==> src/rtl/bike_pkg.sv <==
// Definitions shared by the bike-computer arithmetic blocks.
// Holds the divider FSM encoding and the default datapath width.
package bike_pkg;

  localparam int DIV_WIDTH = 16;

  typedef enum logic [1:0] {
    IDLE = 2'd0,
    CALC = 2'd1,
    ZERO = 2'd2,
    DONE = 2'd3
  } div_state_e;

endpackage

==> src/rtl/seq_divider_if.sv <==
// Operand/result handshake between a divider client and seq_divider.
// The client (speed block) is the master and the divider is the slave.
interface seq_divider_if #(
  parameter int WIDTH = bike_pkg::DIV_WIDTH
);

  logic             start;
  logic [WIDTH-1:0] dividend;
  logic [WIDTH-1:0] divisor;
  logic [WIDTH-1:0] quotient;
  logic [WIDTH-1:0] remainder;
  logic             busy;
  logic             ready;
  logic             div_by_zero;

  modport master (
    output start, dividend, divisor,
    input  quotient, remainder, busy, ready, div_by_zero
  );

  modport slave (
    input  start, dividend, divisor,
    output quotient, remainder, busy, ready, div_by_zero
  );

endinterface

==> src/rtl/seq_divider.sv <==
// Iterative restoring unsigned divider, one quotient bit per clock.
// Starts on a rising edge of start; results are held while ready is high.
module seq_divider
  import bike_pkg::*;
#(
  parameter int WIDTH = DIV_WIDTH,
  parameter int CNT_W = 5
) (
  input  logic         clk,
  input  logic         rst,
  seq_divider_if.slave bus
);

  div_state_e       state_q, state_d;
  logic             start_q;
  logic [CNT_W-1:0] cnt_q, cnt_d;
  logic [WIDTH-1:0] acc_q, acc_d;   // partial remainder
  logic [WIDTH-1:0] dq_q, dq_d;     // dividend bits out at the top, quotient bits in at the bottom
  logic [WIDTH-1:0] dvs_q, dvs_d;
  logic [WIDTH-1:0] quo_q, quo_d;
  logic [WIDTH-1:0] rem_q, rem_d;
  logic             busy_q, busy_d;
  logic             ready_q, ready_d;
  logic             dbz_q, dbz_d;

  logic             trigger;
  logic [WIDTH:0]   rem_tmp;
  logic             sub_ok;
  logic [WIDTH-1:0] acc_next;
  logic [WIDTH-1:0] dq_next;

  assign trigger = bus.start & ~start_q;

  always_comb begin
    // NOTE: every signal gets a default before the case so no path leaves it unassigned (no latches).
    state_d  = state_q;
    cnt_d    = cnt_q;
    acc_d    = acc_q;
    dq_d     = dq_q;
    dvs_d    = dvs_q;
    quo_d    = quo_q;
    rem_d    = rem_q;
    busy_d   = busy_q;
    ready_d  = ready_q;
    dbz_d    = dbz_q;

    rem_tmp  = {acc_q, dq_q[WIDTH-1]};
    sub_ok   = rem_tmp >= {1'b0, dvs_q};
    // When sub_ok the true difference is below the divisor, so WIDTH bits hold it exactly.
    acc_next = sub_ok ? (rem_tmp[WIDTH-1:0] - dvs_q) : rem_tmp[WIDTH-1:0];
    dq_next  = {dq_q[WIDTH-2:0], sub_ok};

    case (state_q)
      IDLE, DONE: begin
        if (trigger) begin
          dq_d    = bus.dividend;
          dvs_d   = bus.divisor;
          acc_d   = '0;
          cnt_d   = CNT_W'(WIDTH - 1);
          busy_d  = 1'b1;
          ready_d = 1'b0;
          dbz_d   = 1'b0;
          state_d = (bus.divisor == '0) ? ZERO : CALC;
        end
      end
      CALC: begin
        acc_d = acc_next;
        dq_d  = dq_next;
        cnt_d = cnt_q - 1'b1;
        if (cnt_q == '0) begin
          quo_d   = dq_next;
          rem_d   = acc_next;
          busy_d  = 1'b0;
          ready_d = 1'b1;
          state_d = DONE;
        end
      end
      ZERO: begin
        quo_d   = '1;
        rem_d   = dq_q;
        dbz_d   = 1'b1;
        busy_d  = 1'b0;
        ready_d = 1'b1;
        state_d = DONE;
      end
      default: state_d = IDLE;
    endcase
  end

  always_ff @(posedge clk) begin
    // NOTE: sequential state uses non-blocking assignments so all flops update from pre-edge values.
    if (rst) begin
      state_q <= IDLE;
      start_q <= 1'b0;
      cnt_q   <= '0;
      acc_q   <= '0;
      dq_q    <= '0;
      dvs_q   <= '0;
      quo_q   <= '0;
      rem_q   <= '0;
      busy_q  <= 1'b0;
      ready_q <= 1'b0;
      dbz_q   <= 1'b0;
    end else begin
      state_q <= state_d;
      start_q <= bus.start;
      cnt_q   <= cnt_d;
      acc_q   <= acc_d;
      dq_q    <= dq_d;
      dvs_q   <= dvs_d;
      quo_q   <= quo_d;
      rem_q   <= rem_d;
      busy_q  <= busy_d;
      ready_q <= ready_d;
      dbz_q   <= dbz_d;
    end
  end

  assign bus.quotient    = quo_q;
  assign bus.remainder   = rem_q;
  assign bus.busy        = busy_q;
  assign bus.ready       = ready_q;
  assign bus.div_by_zero = dbz_q;

endmodule

==> src/flat_wrapper.sv <==
// flat-port wrapper written by rule: the top's interface ports become plain ports
module seq_divider_flat import bike_pkg::*;
#(
  parameter int WIDTH = DIV_WIDTH,
  parameter int CNT_W = 5
)
  (clk, rst, bus_start, bus_dividend, bus_divisor, bus_quotient, bus_remainder, bus_busy, bus_ready, bus_div_by_zero);
  seq_divider_if #(.WIDTH(WIDTH)) bus_i ();
  input  logic clk;
  input  logic rst;
  input wire logic [$bits(bus_i.start)-1:0] bus_start;
  input wire logic [$bits(bus_i.dividend)-1:0] bus_dividend;
  input wire logic [$bits(bus_i.divisor)-1:0] bus_divisor;
  output wire logic [$bits(bus_i.quotient)-1:0] bus_quotient;
  output wire logic [$bits(bus_i.remainder)-1:0] bus_remainder;
  output wire logic [$bits(bus_i.busy)-1:0] bus_busy;
  output wire logic [$bits(bus_i.ready)-1:0] bus_ready;
  output wire logic [$bits(bus_i.div_by_zero)-1:0] bus_div_by_zero;
  assign bus_i.start = bus_start;
  assign bus_i.dividend = bus_dividend;
  assign bus_i.divisor = bus_divisor;
  assign bus_quotient = bus_i.quotient;
  assign bus_remainder = bus_i.remainder;
  assign bus_busy = bus_i.busy;
  assign bus_ready = bus_i.ready;
  assign bus_div_by_zero = bus_i.div_by_zero;
  seq_divider #(.WIDTH(WIDTH), .CNT_W(CNT_W)) u_core (.clk(clk), .rst(rst), .bus(bus_i));
endmodule
==> config.mk <==
export PLATFORM = ihp-sg13g2
export DESIGN_NAME = seq_divider_flat
export DESIGN_NICKNAME = d
export VERILOG_FILES = /design/src/rtl/bike_pkg.sv /design/src/rtl/seq_divider_if.sv /design/src/rtl/seq_divider.sv /design/src/flat_wrapper.sv
export SDC_FILE = /design/constraint.sdc
export NUM_CORES = 1
export LEC_CHECK = 0
export ABC_AREA = 1
export BUFFER_PORTS_ARGS = -buffer_cell sg13g2_buf_2
export CORE_UTILIZATION = 50
export CTS_CLUSTER_SIZE = 8
export DETAILED_ROUTE_END_ITERATION = 6
export GPL_TIMING_DRIVEN = 0
export PLACE_DENSITY = 0.75
export SLEW_MARGIN = 20
export SYNTH_ARGS = -nofsm -noshare
export SYNTH_HDL_FRONTEND = slang
export SYNTH_SLANG_ARGS = --single-unit
==> constraint.sdc <==
create_clock -name clk -period 1.8 [get_ports clk]
set_input_delay 0.36 -clock clk [delete_from_list [all_inputs] [get_ports clk]]
set_output_delay 0.36 -clock clk [all_outputs]
set_load 0.02 [all_outputs]
==> impl_results.md, run 1 <==
- Arr. time, crit path: 2.50 ns
- IO Port Bufs: 69
- Slowest-stage cell, CP: dfrbpq_1
- Outcome: finished with violations
- Dpl hpwl: 17100 µm
- Slew margin rel.: 0.887
- Layout fillers: 865
- Die area: 0.0289 mm²
- CTS H-tree depth: 4
- # DRC: 0
- Synth area leader: dfrbpq_1
- Violated checks: fanout limit, setup timing
- Die W: 170 µm
- Cts hold-fix bufs: 0
- Slowest stage delay, CP: 0.18 ns
- Clk sinks: 91
- FF/Latch Area: 0.00446 mm²
- Final min period: 2.28 ns
- Synth top area share: 0.488
- Ant. Diodes: 0
- Synth top area cells: dfrbpq_1 49%, a21oi_1 14%, nand2_1 7.5%
- Slew Limit Fails: 0
- GRT Overall Usage: 0.115
- Routability Congestion: 0.499
- Netlist area before placement: 0.00913 mm²
- Fin. Hold Viols: 0
- Max Cap Violations: 0
- Core area: 0.0178 mm²
- Most common cell after layout, fill and taps aside: buf_1
- N_taps: 0
- Multi-input combinational cell area: 0.00421 mm²
- First-pass GRT wire length: 37500 µm
- Total CTS buffers: 17
- Number of global-route vias before repair: 5561
- Top-level port count: 70
- Commonest non-fill, non-tap cells in the layout: 168 x buf_1, 124 x a21oi_1, 91 x tiehi, 88 x dfrbpq_1, 85 x nand2_1
- Reg-to-reg slack, setup: -0.48 ns
- Worst-margin pin slew: 0.283 ns
- Pre-Repair DR Iteration Count: 4
- Setup Skew: 0.0177 ns
- Mean Syn Cell Area: 14.6 µm²
- Fin nets: 979
- Final setup fails: 34
- Startpoint Class: flop
- Crit share post-route: 1.27
- Max Buffers Root-to-Sink: 2
- Placed insts: 821
- PnR worst setup slack: -0.478 ns
- CTS clk-pin slew, worst paths: 0.04 ns
- Post-Synthesis Cells: 626
- Max-fanout violation count: 1
- Site row count: 35
- Share of post-route cells with drive strength above 1: 0.188
- Most used cell, CP: nand2_2
- Largest net degree at the start of global routing: 17
- Peak Freq: 0.439 GHz
- Critical path type: flop to flop
- Total gr overflow: 0
- Clock root cell: buf_4
- Area Overhead vs Synth: 34.6%
- WL/cell: 25.2 µm
- Max Fanout on Critical Path: 8
- Hold Path Class: primary input to flop
- Worst path required time: 2.02 ns
- Die H: 170 µm
- Synth warnings: 1
- Unrepaired setup endpoints after global routing: yes
- Post-synthesis sequential area ratio: 0.488
- FF+latch count, synth: 91
- Non-Filler Instances: 956
- Worst-skew pair later-pin latency: 0.34 ns
- Starting Density: 0.512
- CP Capture Type: flop
- Post-Route WL: 24100 µm
- Via count: 5541
- CTS tree: built
- Synth cell types: 27
- Drt via density: 5.80
- DRT iter0 DRCs: 438
- Initial antenna violation count: 0
- DRT antenna net count: 0
[cell type report]
cell class	count	share of cell area
tie cells	91	0.0537
repair buffers	210	0.152
plain buffers	40	0.0279
clock buffers	26	0.0372
inverters	45	0.0213
clock inverters	5	0.00221
multi-input cells	448	0.342
flip-flops and latches	91	0.363
[cell usage after synthesis, drive strengths merged]
cell	count
inv	45
a221oi	1
and2	1
a21oi	143
o21ai	48
tiehi	1
nor3	3
nand3	20
nand2	119
nand4	1
nor4	4
a21o	7
xor2	5
nor2	26
nor2b	22
a22oi	4
dfrbpq	91
nand2b	33
xnor2	11
buf	41
[state kept, by name, indices dropped and copies added, names as in the netlist, 2 cells and up]
register              count
u_core.acc_q             16
u_core.bus.quotient      16
u_core.bus.remainder     16
u_core.dq_q              16
u_core.dvs_q             16
u_core.cnt_q              5
u_core.state_q            2
[routing by layer]
metal / GRT usage / routed length, µm / part of all wire / vias up
Metal5: 0 / 4 / 0.00017 / -
Metal4: 0.0137 / 1890 / 0.078 / 2
Metal3: 0.171 / 10100 / 0.42 / 292
Metal2: 0.288 / 12100 / 0.50 / 2548
Metal1: - / - / - / 2699
[worst paths after layout]
| check | start | to | cells past startpoint |
|---|---|---|---|
| hold / removal | bus_start | u_core.start_q | 2 |
| setup / recovery | u_core.dvs_q[1] | u_core.bus.remainder[13] | 26 |
| hold reg to reg | u_core.bus.remainder[7] | u_core.bus.remainder[7] | 2 |
| setup reg to reg | u_core.dvs_q[1] | u_core.bus.remainder[13] | 26 |
[kinds of logic after synthesis]
group / count (synthesis) / synth area share
simple gates: 229 / 0.210
compound gates: 203 / 0.209
flops: 91 / 0.488
buf+inv: 86 / 0.0664
xor+xnor: 16 / 0.0254
other cells: 1 / 0.000795
[metrics by stage]
step | util | worst slack (ns) | cell area, µm² | setup TNS [ns] | hold slack [ns]
after floorplan | - | -0.0285 | 9790 | -0.222 | 0.277
after global placement | 0.584 | -0.304 | 10400 | -11.09 | 0.291
after detailed placement | 0.598 | -0.603 | 10700 | -21.52 | 0.293
after CTS | 0.685 | -0.364 | 12200 | -10.81 | 0.169
after global routing | 0.689 | -0.586 | 12300 | -17.54 | 0.164
final | 0.689 | -0.478 | 12300 | -14.39 | 0.184
[critical path: cells and delay by family (launching register included)]
| kind | cells | cell delay [ns] |
|---|---|---|
| AOI/OAI and AO/OA | 3 | 0.29 |
| buffers and inverters | 3 | 0.21 |
| DFF | 1 | 0.18 |
| and+or+nand+nor | 20 | 1.50 |
[repair_timing]
action / in CTS / in global routing
setup buffers: 123 / 13
endpoints found under the setup margin: 54 / 55
pin swaps: 25 / 28
resized for setup: 33 / 37
cloned: 0 / 0
Power of run 1 is left out: the tool's default activity adds up to more than one toggle a clock period on the data nets, which glitch-free logic cannot reach.
==> run 2, diff against run 1 <==
--- a/config.mk
+++ b/config.mk
@@ -7,12 +7,13 @@
 export LEC_CHECK = 0
 export ABC_AREA = 1
 export BUFFER_PORTS_ARGS = -buffer_cell sg13g2_buf_2
-export CORE_UTILIZATION = 50
+export CORE_UTILIZATION = 53
 export CTS_CLUSTER_SIZE = 8
 export DETAILED_ROUTE_END_ITERATION = 6
 export GPL_TIMING_DRIVEN = 0
-export PLACE_DENSITY = 0.75
+export PLACE_DENSITY = 0.79
 export SLEW_MARGIN = 20
 export SYNTH_ARGS = -nofsm -noshare
 export SYNTH_HDL_FRONTEND = slang
 export SYNTH_SLANG_ARGS = --single-unit
+export TNS_END_PERCENT = 30
==> run 2 against run 1 <==
  * Register-to-register slack got worse by 0.13 ns
  * The flow still finishes with violations (fanout limit, setup timing)
  * Fmax shrank 5.3%
  * Highest routed layer unchanged
  * Count of clock-buffer cells in the layout did not move
  * Via count is 3.7% higher
==> impl_results.md, run 2 (synthesized netlist as in run 1, its figures left out) <==
- Post-Route WL: 25100 µm (+4.2%)
- Worst-skew pair later-pin latency: 0.35 ns (about the same)
- N_taps: 0 (unchanged)
- Slew margin rel.: 0.890 (+0.00302)
- Cell area after layout: 0.0124 mm² (+0.58%)
- Arr. time, crit path: 2.62 ns (+0.12 ns)
- Top-level port count: 70 (unchanged)
- Die W: 166 µm (-2.3%)
- Final setup fails: 34 (unchanged)
- CP Capture Type: flop
- Total gr overflow: 0 (unchanged)
- Max Cap Violations: 0 (unchanged)
- Fin. Hold Viols: 0 (unchanged)
- Largest net degree at the start of global routing: 17 (unchanged)
- Setup Skew: 0.0147 ns (-0.00298 ns)
- Site row count: 34 (-2.9%)
- Worst path required time: 2.02 ns (about the same)
- CTS tree: built
- Hold Path Class: primary input to flop
- Max Buffers Root-to-Sink: 2 (unchanged)
- Startpoint Class: flop
- Worst-margin pin slew: 0.276 ns (-0.00758 ns)
- Unrepaired setup endpoints after global routing: yes
- Area Overhead vs Synth: 35.3%
- Total CTS buffers: 17 (unchanged)
- CTS clk-pin slew, worst paths: 0.04 ns (about the same)
- Die area: 0.0276 mm² (-4.5%)
- Commonest non-fill, non-tap cells in the layout: 179 x buf_1, 120 x a21oi_1, 91 x tiehi, 88 x dfrbpq_1, 83 x nand2_1
- Clock root cell: buf_4
- Die H: 166 µm (-2.3%)
- Starting Density: 0.544 (+0.0325)
- First-pass GRT wire length: 38800 µm (+3.4%)
- Slew Limit Fails: 0 (unchanged)
- Number of global-route vias before repair: 5576 (+0.27%)
- Most common cell after layout, fill and taps aside: buf_1
- Initial antenna violation count: 0 (unchanged)
- # DRC: 0 (unchanged)
- Max Fanout on Critical Path: 7 (-1)
- Critical path type: flop to flop
- Dpl hpwl: 17400 µm (+1.5%)
- Pre-Repair DR Iteration Count: 5 (+1)
- Via count: 5746 (+3.7%)
- Peak Freq: 0.416 GHz (-5.3%)
- Share of post-route cells with drive strength above 1: 0.191 (+0.00303)
- Hold Path Stages: 2 (unchanged)
- Placed inst area: 0.0107 mm² (unchanged)
- DRT iter0 DRCs: 525 (+20%)
- Fin nets: 990 (+1.1%)
- Crit share post-route: 1.34 (+0.0709)
- Post-place setup slack: -0.626 ns (-0.0237 ns)
- DRT antenna net count: 0 (unchanged)
- IO Port Bufs: 69 (unchanged)
- Clk sinks: 91 (unchanged)
- Drt via density: 5.94 (+2.5%)
- Routability Congestion: 0.504 (+1.0%)
- PnR worst setup slack: -0.605 ns (-0.128 ns)
- Layout fillers: 748 (-14%)
- Multi-input combinational cell area: 0.00422 mm² (+0.39%)
- Ant. Diodes: 0 (unchanged)
- GRT Overall Usage: 0.124 (+0.00938)
- CTS H-tree depth: 4 (unchanged)
- Final Hold Slack: 0.182 ns (-0.00280 ns)
- FF/Latch Area: 0.00446 mm² (unchanged)
- Worst r2r path cells: 27 (+3.8%)
- Max-fanout violation count: 1 (unchanged)
- Outcome: finished with violations
- WL/cell: 25.9 µm (+3.0%)
- Final min period: 2.41 ns (+0.128 ns)
- Violated checks: fanout limit, setup timing
- Core area: 0.0168 mm² (-6.0%)
==> run 2: layout make-up <==
class | count | share of cell area
Buffer | 41 | 0.0286
Tie cell | 91 | 0.0534
Multi-Input combinational cell | 448 | 0.342
Inverter | 45 | 0.0214
Clock inverter | 5 | 0.00220
Sequential cell | 91 | 0.361
Timing Repair Buffer | 220 | 0.154
Clock buffer | 26 | 0.0370
==> run 2: path summary, 6_finish.rpt <==
check	from	to	slack [ns]
worst max register to register	u_core.dvs_q[1]	u_core.bus.remainder[15]	-0.61
worst max-delay path	u_core.dvs_q[1]	u_core.bus.remainder[15]	-0.61
worst min register to register	u_core.bus.remainder[12]	u_core.bus.remainder[12]	0.30
worst min-delay path	bus_start	u_core.start_q	0.18
==> run 2: critical path: stages, from the launching register on <==
cell and delay [ns]:
dfrbpq_1 0.18, inv_2 0.05, nor2_2 0.04, o21ai_1 0.15, nand2_2 0.08, nand2_2 0.05
nand2_2 0.05, nand3_1 0.06, nand3_1 0.11, nand2_2 0.05, nand3_1 0.09, buf_1 0.10
nand2_2 0.04, nand3_1 0.14, nand2_2 0.07, nand3_1 0.12, nand2_2 0.06, nand2_2 0.06
nand2_2 0.05, nand2_2 0.05, nand2_2 0.09, inv_4 0.04, buf_8 0.08, buf_16 0.08
o21ai_1 0.18, buf_1 0.12, nor2_1 0.03, nor2_1 0.06
==> run 2: timing repair <==
item	in CTS	in global routing
pin swaps	20	23
setup endpoints to repair	56	70
setup buffers	125	16
hold buffers	0	0
resized for setup	38	34
==> run 2: through the flow <==
stage,std cells,setup TNS [ns],util
6_report,967,-17.12,0.737
5_1_grt,967,-22.54,0.737
4_1_cts,972,-10.39,0.729
3_5_place_dp,821,-22.36,0.636
3_3_place_gp,785,-11.53,0.621
2_1_floorplan,716,-0.222,-
==> run 2: per-layer routing <==
layer	vias to the layer above	share of wire	wire length, µm	global-route usage
Metal5	-	0.0028	70	0
Metal4	12	0.11	2800	0.0216
Metal3	406	0.40	10200	0.176
Metal2	2598	0.48	12100	0.319
Metal1	2730	-	-	-
Power of run 2 is left out for the same reason.
==> run 3, diff against run 2 <==
--- a/config.mk
+++ b/config.mk
@@ -11,7 +11,7 @@
 export CTS_CLUSTER_SIZE = 8
 export DETAILED_ROUTE_END_ITERATION = 6
 export GPL_TIMING_DRIVEN = 0
-export PLACE_DENSITY = 0.79
+export PLACE_DENSITY = 0.84
 export SLEW_MARGIN = 20
 export SYNTH_ARGS = -nofsm -noshare
 export SYNTH_HDL_FRONTEND = slang
==> run 3 against run 2 <==
  * The flow still finishes with violations (fanout limit, setup timing)
  * Count of clock-buffer cells in the layout grew 1
  * Highest routed layer unchanged
  * Global-route usage shrank 0.58 points
  * Via count shrank 2.0%
  * Clock skew shrank 0.0099 ns
  * Cell area shrank 0.88%
==> impl_results.md, run 3 (synthesized netlist as in run 1, its figures left out) <==
- Worst-skew pair later-pin latency: 0.34 ns (about the same)
- Crit share post-route: 1.32 (-0.0181)
- Routability Congestion: 0.509 (+1.1%)
- CTS clk-pin slew, worst paths: 0.04 ns (about the same)
- Largest net degree at the start of global routing: 17 (unchanged)
- Total CTS buffers: 17 (unchanged)
- GRT Overall Usage: 0.118 (-0.00582)
- Area Overhead vs Synth: 34.2%
- Fin util: 0.730 (-0.00649)
- Unrepaired setup endpoints after global routing: yes
- Metal2 wire length: 12500 µm (+3.5%)
- Setup Skew: 0.00478 ns (-0.00988 ns)
- Most common cell after layout, fill and taps aside: buf_1
- N_taps: 0 (unchanged)
- Outcome: finished with violations
- WL/cell: 26.0 µm (+0.16%)
- Worst r2r path cells: 26 (-3.7%)
- # DRC: 0 (unchanged)
- Metal4 wire len: 2210 µm (-21%)
- Starting Density: 0.544 (unchanged)
- Reg-to-reg slack, setup: -0.57 ns (+0.03 ns)
- Max Fanout on Critical Path: 8 (+1)
- Final min period: 2.37 ns (-0.0325 ns)
- Layout fillers: 743 (-0.67%)
- Worst Setup EP: u_core.bus.remainder[12]
- DRT antenna net count: 0 (unchanged)
- Clk sinks: 91 (unchanged)
- Via count: 5633 (-2.0%)
- Die H: 166 µm (unchanged)
- Core area: 0.0168 mm² (unchanged)
- Cts hold-fix bufs: 0 (unchanged)
- Final setup fails: 34 (unchanged)
- Top-level port count: 70 (unchanged)
- DRT iter0 DRCs: 462 (-12%)
- Max Cap Violations: 0 (unchanged)
- Commonest non-fill, non-tap cells in the layout: 161 x buf_1, 123 x a21oi_1, 91 x tiehi, 88 x dfrbpq_1, 84 x nand2_1
- Post-place setup slack: -0.607 ns (+0.0198 ns)
- Fin nets: 972 (-1.8%)
- Violated checks: fanout limit, setup timing
- Peak Freq: 0.421 GHz (+1.4%)
- Share of post-route cells with drive strength above 1: 0.194 (+0.00237)
- Initial antenna violation count: 0 (unchanged)
- DR top layer: Metal5
- Reg2reg end: u_core.bus.remainder[12]
- Multi-input combinational cell area: 0.00421 mm² (-0.30%)
- PnR worst setup slack: -0.573 ns (+0.0325 ns)
- Post-Route WL: 24700 µm (-1.6%)
- Max-fanout violation count: 1 (unchanged)
- Die area: 0.0276 mm² (unchanged)
- IO Port Bufs: 69 (unchanged)
- Ant. Diodes: 0 (unchanged)
- Worst path required time: 2.02 ns (about the same)
- Clock root cell: buf_4
- Pre-Repair DR Iteration Count: 4 (-1)
- Placed insts: 821 (unchanged)
- CTS tree: built
- FF/Latch Area: 0.00446 mm² (unchanged)
- Startpoint Class: flop
- CTS H-tree depth: 4 (unchanged)
- CP startpoint: u_core.dvs_q[1]
- First-pass GRT wire length: 37300 µm (-3.7%)
- Slew margin rel.: 0.896 (+0.00595)
- Fin. Hold Viols: 0 (unchanged)
- Drt via density: 5.93 (-0.21%)
- Arr. time, crit path: 2.59 ns (-0.03 ns)
- Non-Filler Instances: 950 (-1.8%)
- R2r startpoint: u_core.dvs_q[1]
- Max Buffers Root-to-Sink: 2 (unchanged)
- Hold Path Class: primary input to flop
- Sum Neg Setup Slack: -17.37 ns (-0.253 ns)
- Worst-margin pin slew: 0.261 ns (-0.0149 ns)
- Die W: 166 µm (unchanged)
- CP Capture Type: flop
- Dpl hpwl: 17100 µm (-1.3%)
- Slew Limit Fails: 0 (unchanged)
- Metal3 wire len: 9940 µm (-2.1%)
- Site row count: 34 (unchanged)
- Total gr overflow: 0 (unchanged)
- Number of global-route vias before repair: 5432 (-2.6%)
- Critical path type: flop to flop
run 3: cell types whose count changed in the layout (fill, tap and decap cells not counted), sizes merged:
| cell | change |
|---|---|
| buf | -17 |
run 3: worst min path at each step:
stage	endpoint	cells past startpoint	startpoint	slack, ns
final	u_core.start_q	2	bus_start	0.19
after detailed placement	u_core.bus.quotient[1]	2	u_core.bus.quotient[1]	0.29
after global placement	u_core.bus.quotient[13]	2	u_core.bus.quotient[13]	0.29
after global routing	u_core.start_q	2	bus_start	0.16
after CTS	u_core.start_q	2	bus_start	0.18
after floorplan	u_core.state_q[0]	2	u_core.state_q[0]	0.28
run 3: critical path, stage by stage, from the launching register on:
cell	delay [ns]
dfrbpq_1	0.18
inv_2	0.05
nor2_2	0.04
o21ai_1	0.18
nand2_2	0.10
nand2_2	0.06
nand2_2	0.07
nand3_1	0.07
nand3_1	0.14
nand2_2	0.07
nand3_1	0.12
nand2_2	0.06
nand3_1	0.12
nand2_2	0.06
nand3_1	0.11
nand2_2	0.06
nand2_2	0.05
nand2_2	0.04
nand2_2	0.05
nand2_2	0.09
buf_8	0.11
buf_16	0.08
nand2_2	0.05
o21ai_1	0.09
nand2_1	0.11
nand2b_1	0.06
a21oi_1	0.05
run 3: final cells by class:
class,instances,area share
plain buffers,41,0.0286
clock buffers,27,0.0379
clock inverters,5,0.00222
inverters,45,0.0216
multi-input cells,448,0.344
flip-flops and latches,91,0.364
tie cells,91,0.0539
repair buffers,202,0.148
run 3: through the flow:
| stage | hold slack [ns] | cell area (µm²) |
|---|---|---|
| after floorplan | 0.277 | 9790 |
| after global placement | 0.290 | 10400 |
| after detailed placement | 0.295 | 10700 |
| after CTS | 0.176 | 12100 |
| after global routing | 0.163 | 12300 |
| final | 0.186 | 12300 |
run 3: what timing repair did:
item	CTS	global route
setup buffers	100	16
resized for setup	34	35
endpoints found under the hold margin	0	0
pin swaps	19	23
setup endpoints to repair	54	55
run 3: per-layer routing:
layer   GRT usage  up-vias
Metal4     0.0103        7
Metal1          -     2698
Metal2      0.314     2576
Metal3      0.168      352
Metal5          0        -
Power of run 3 is left out for the same reason.
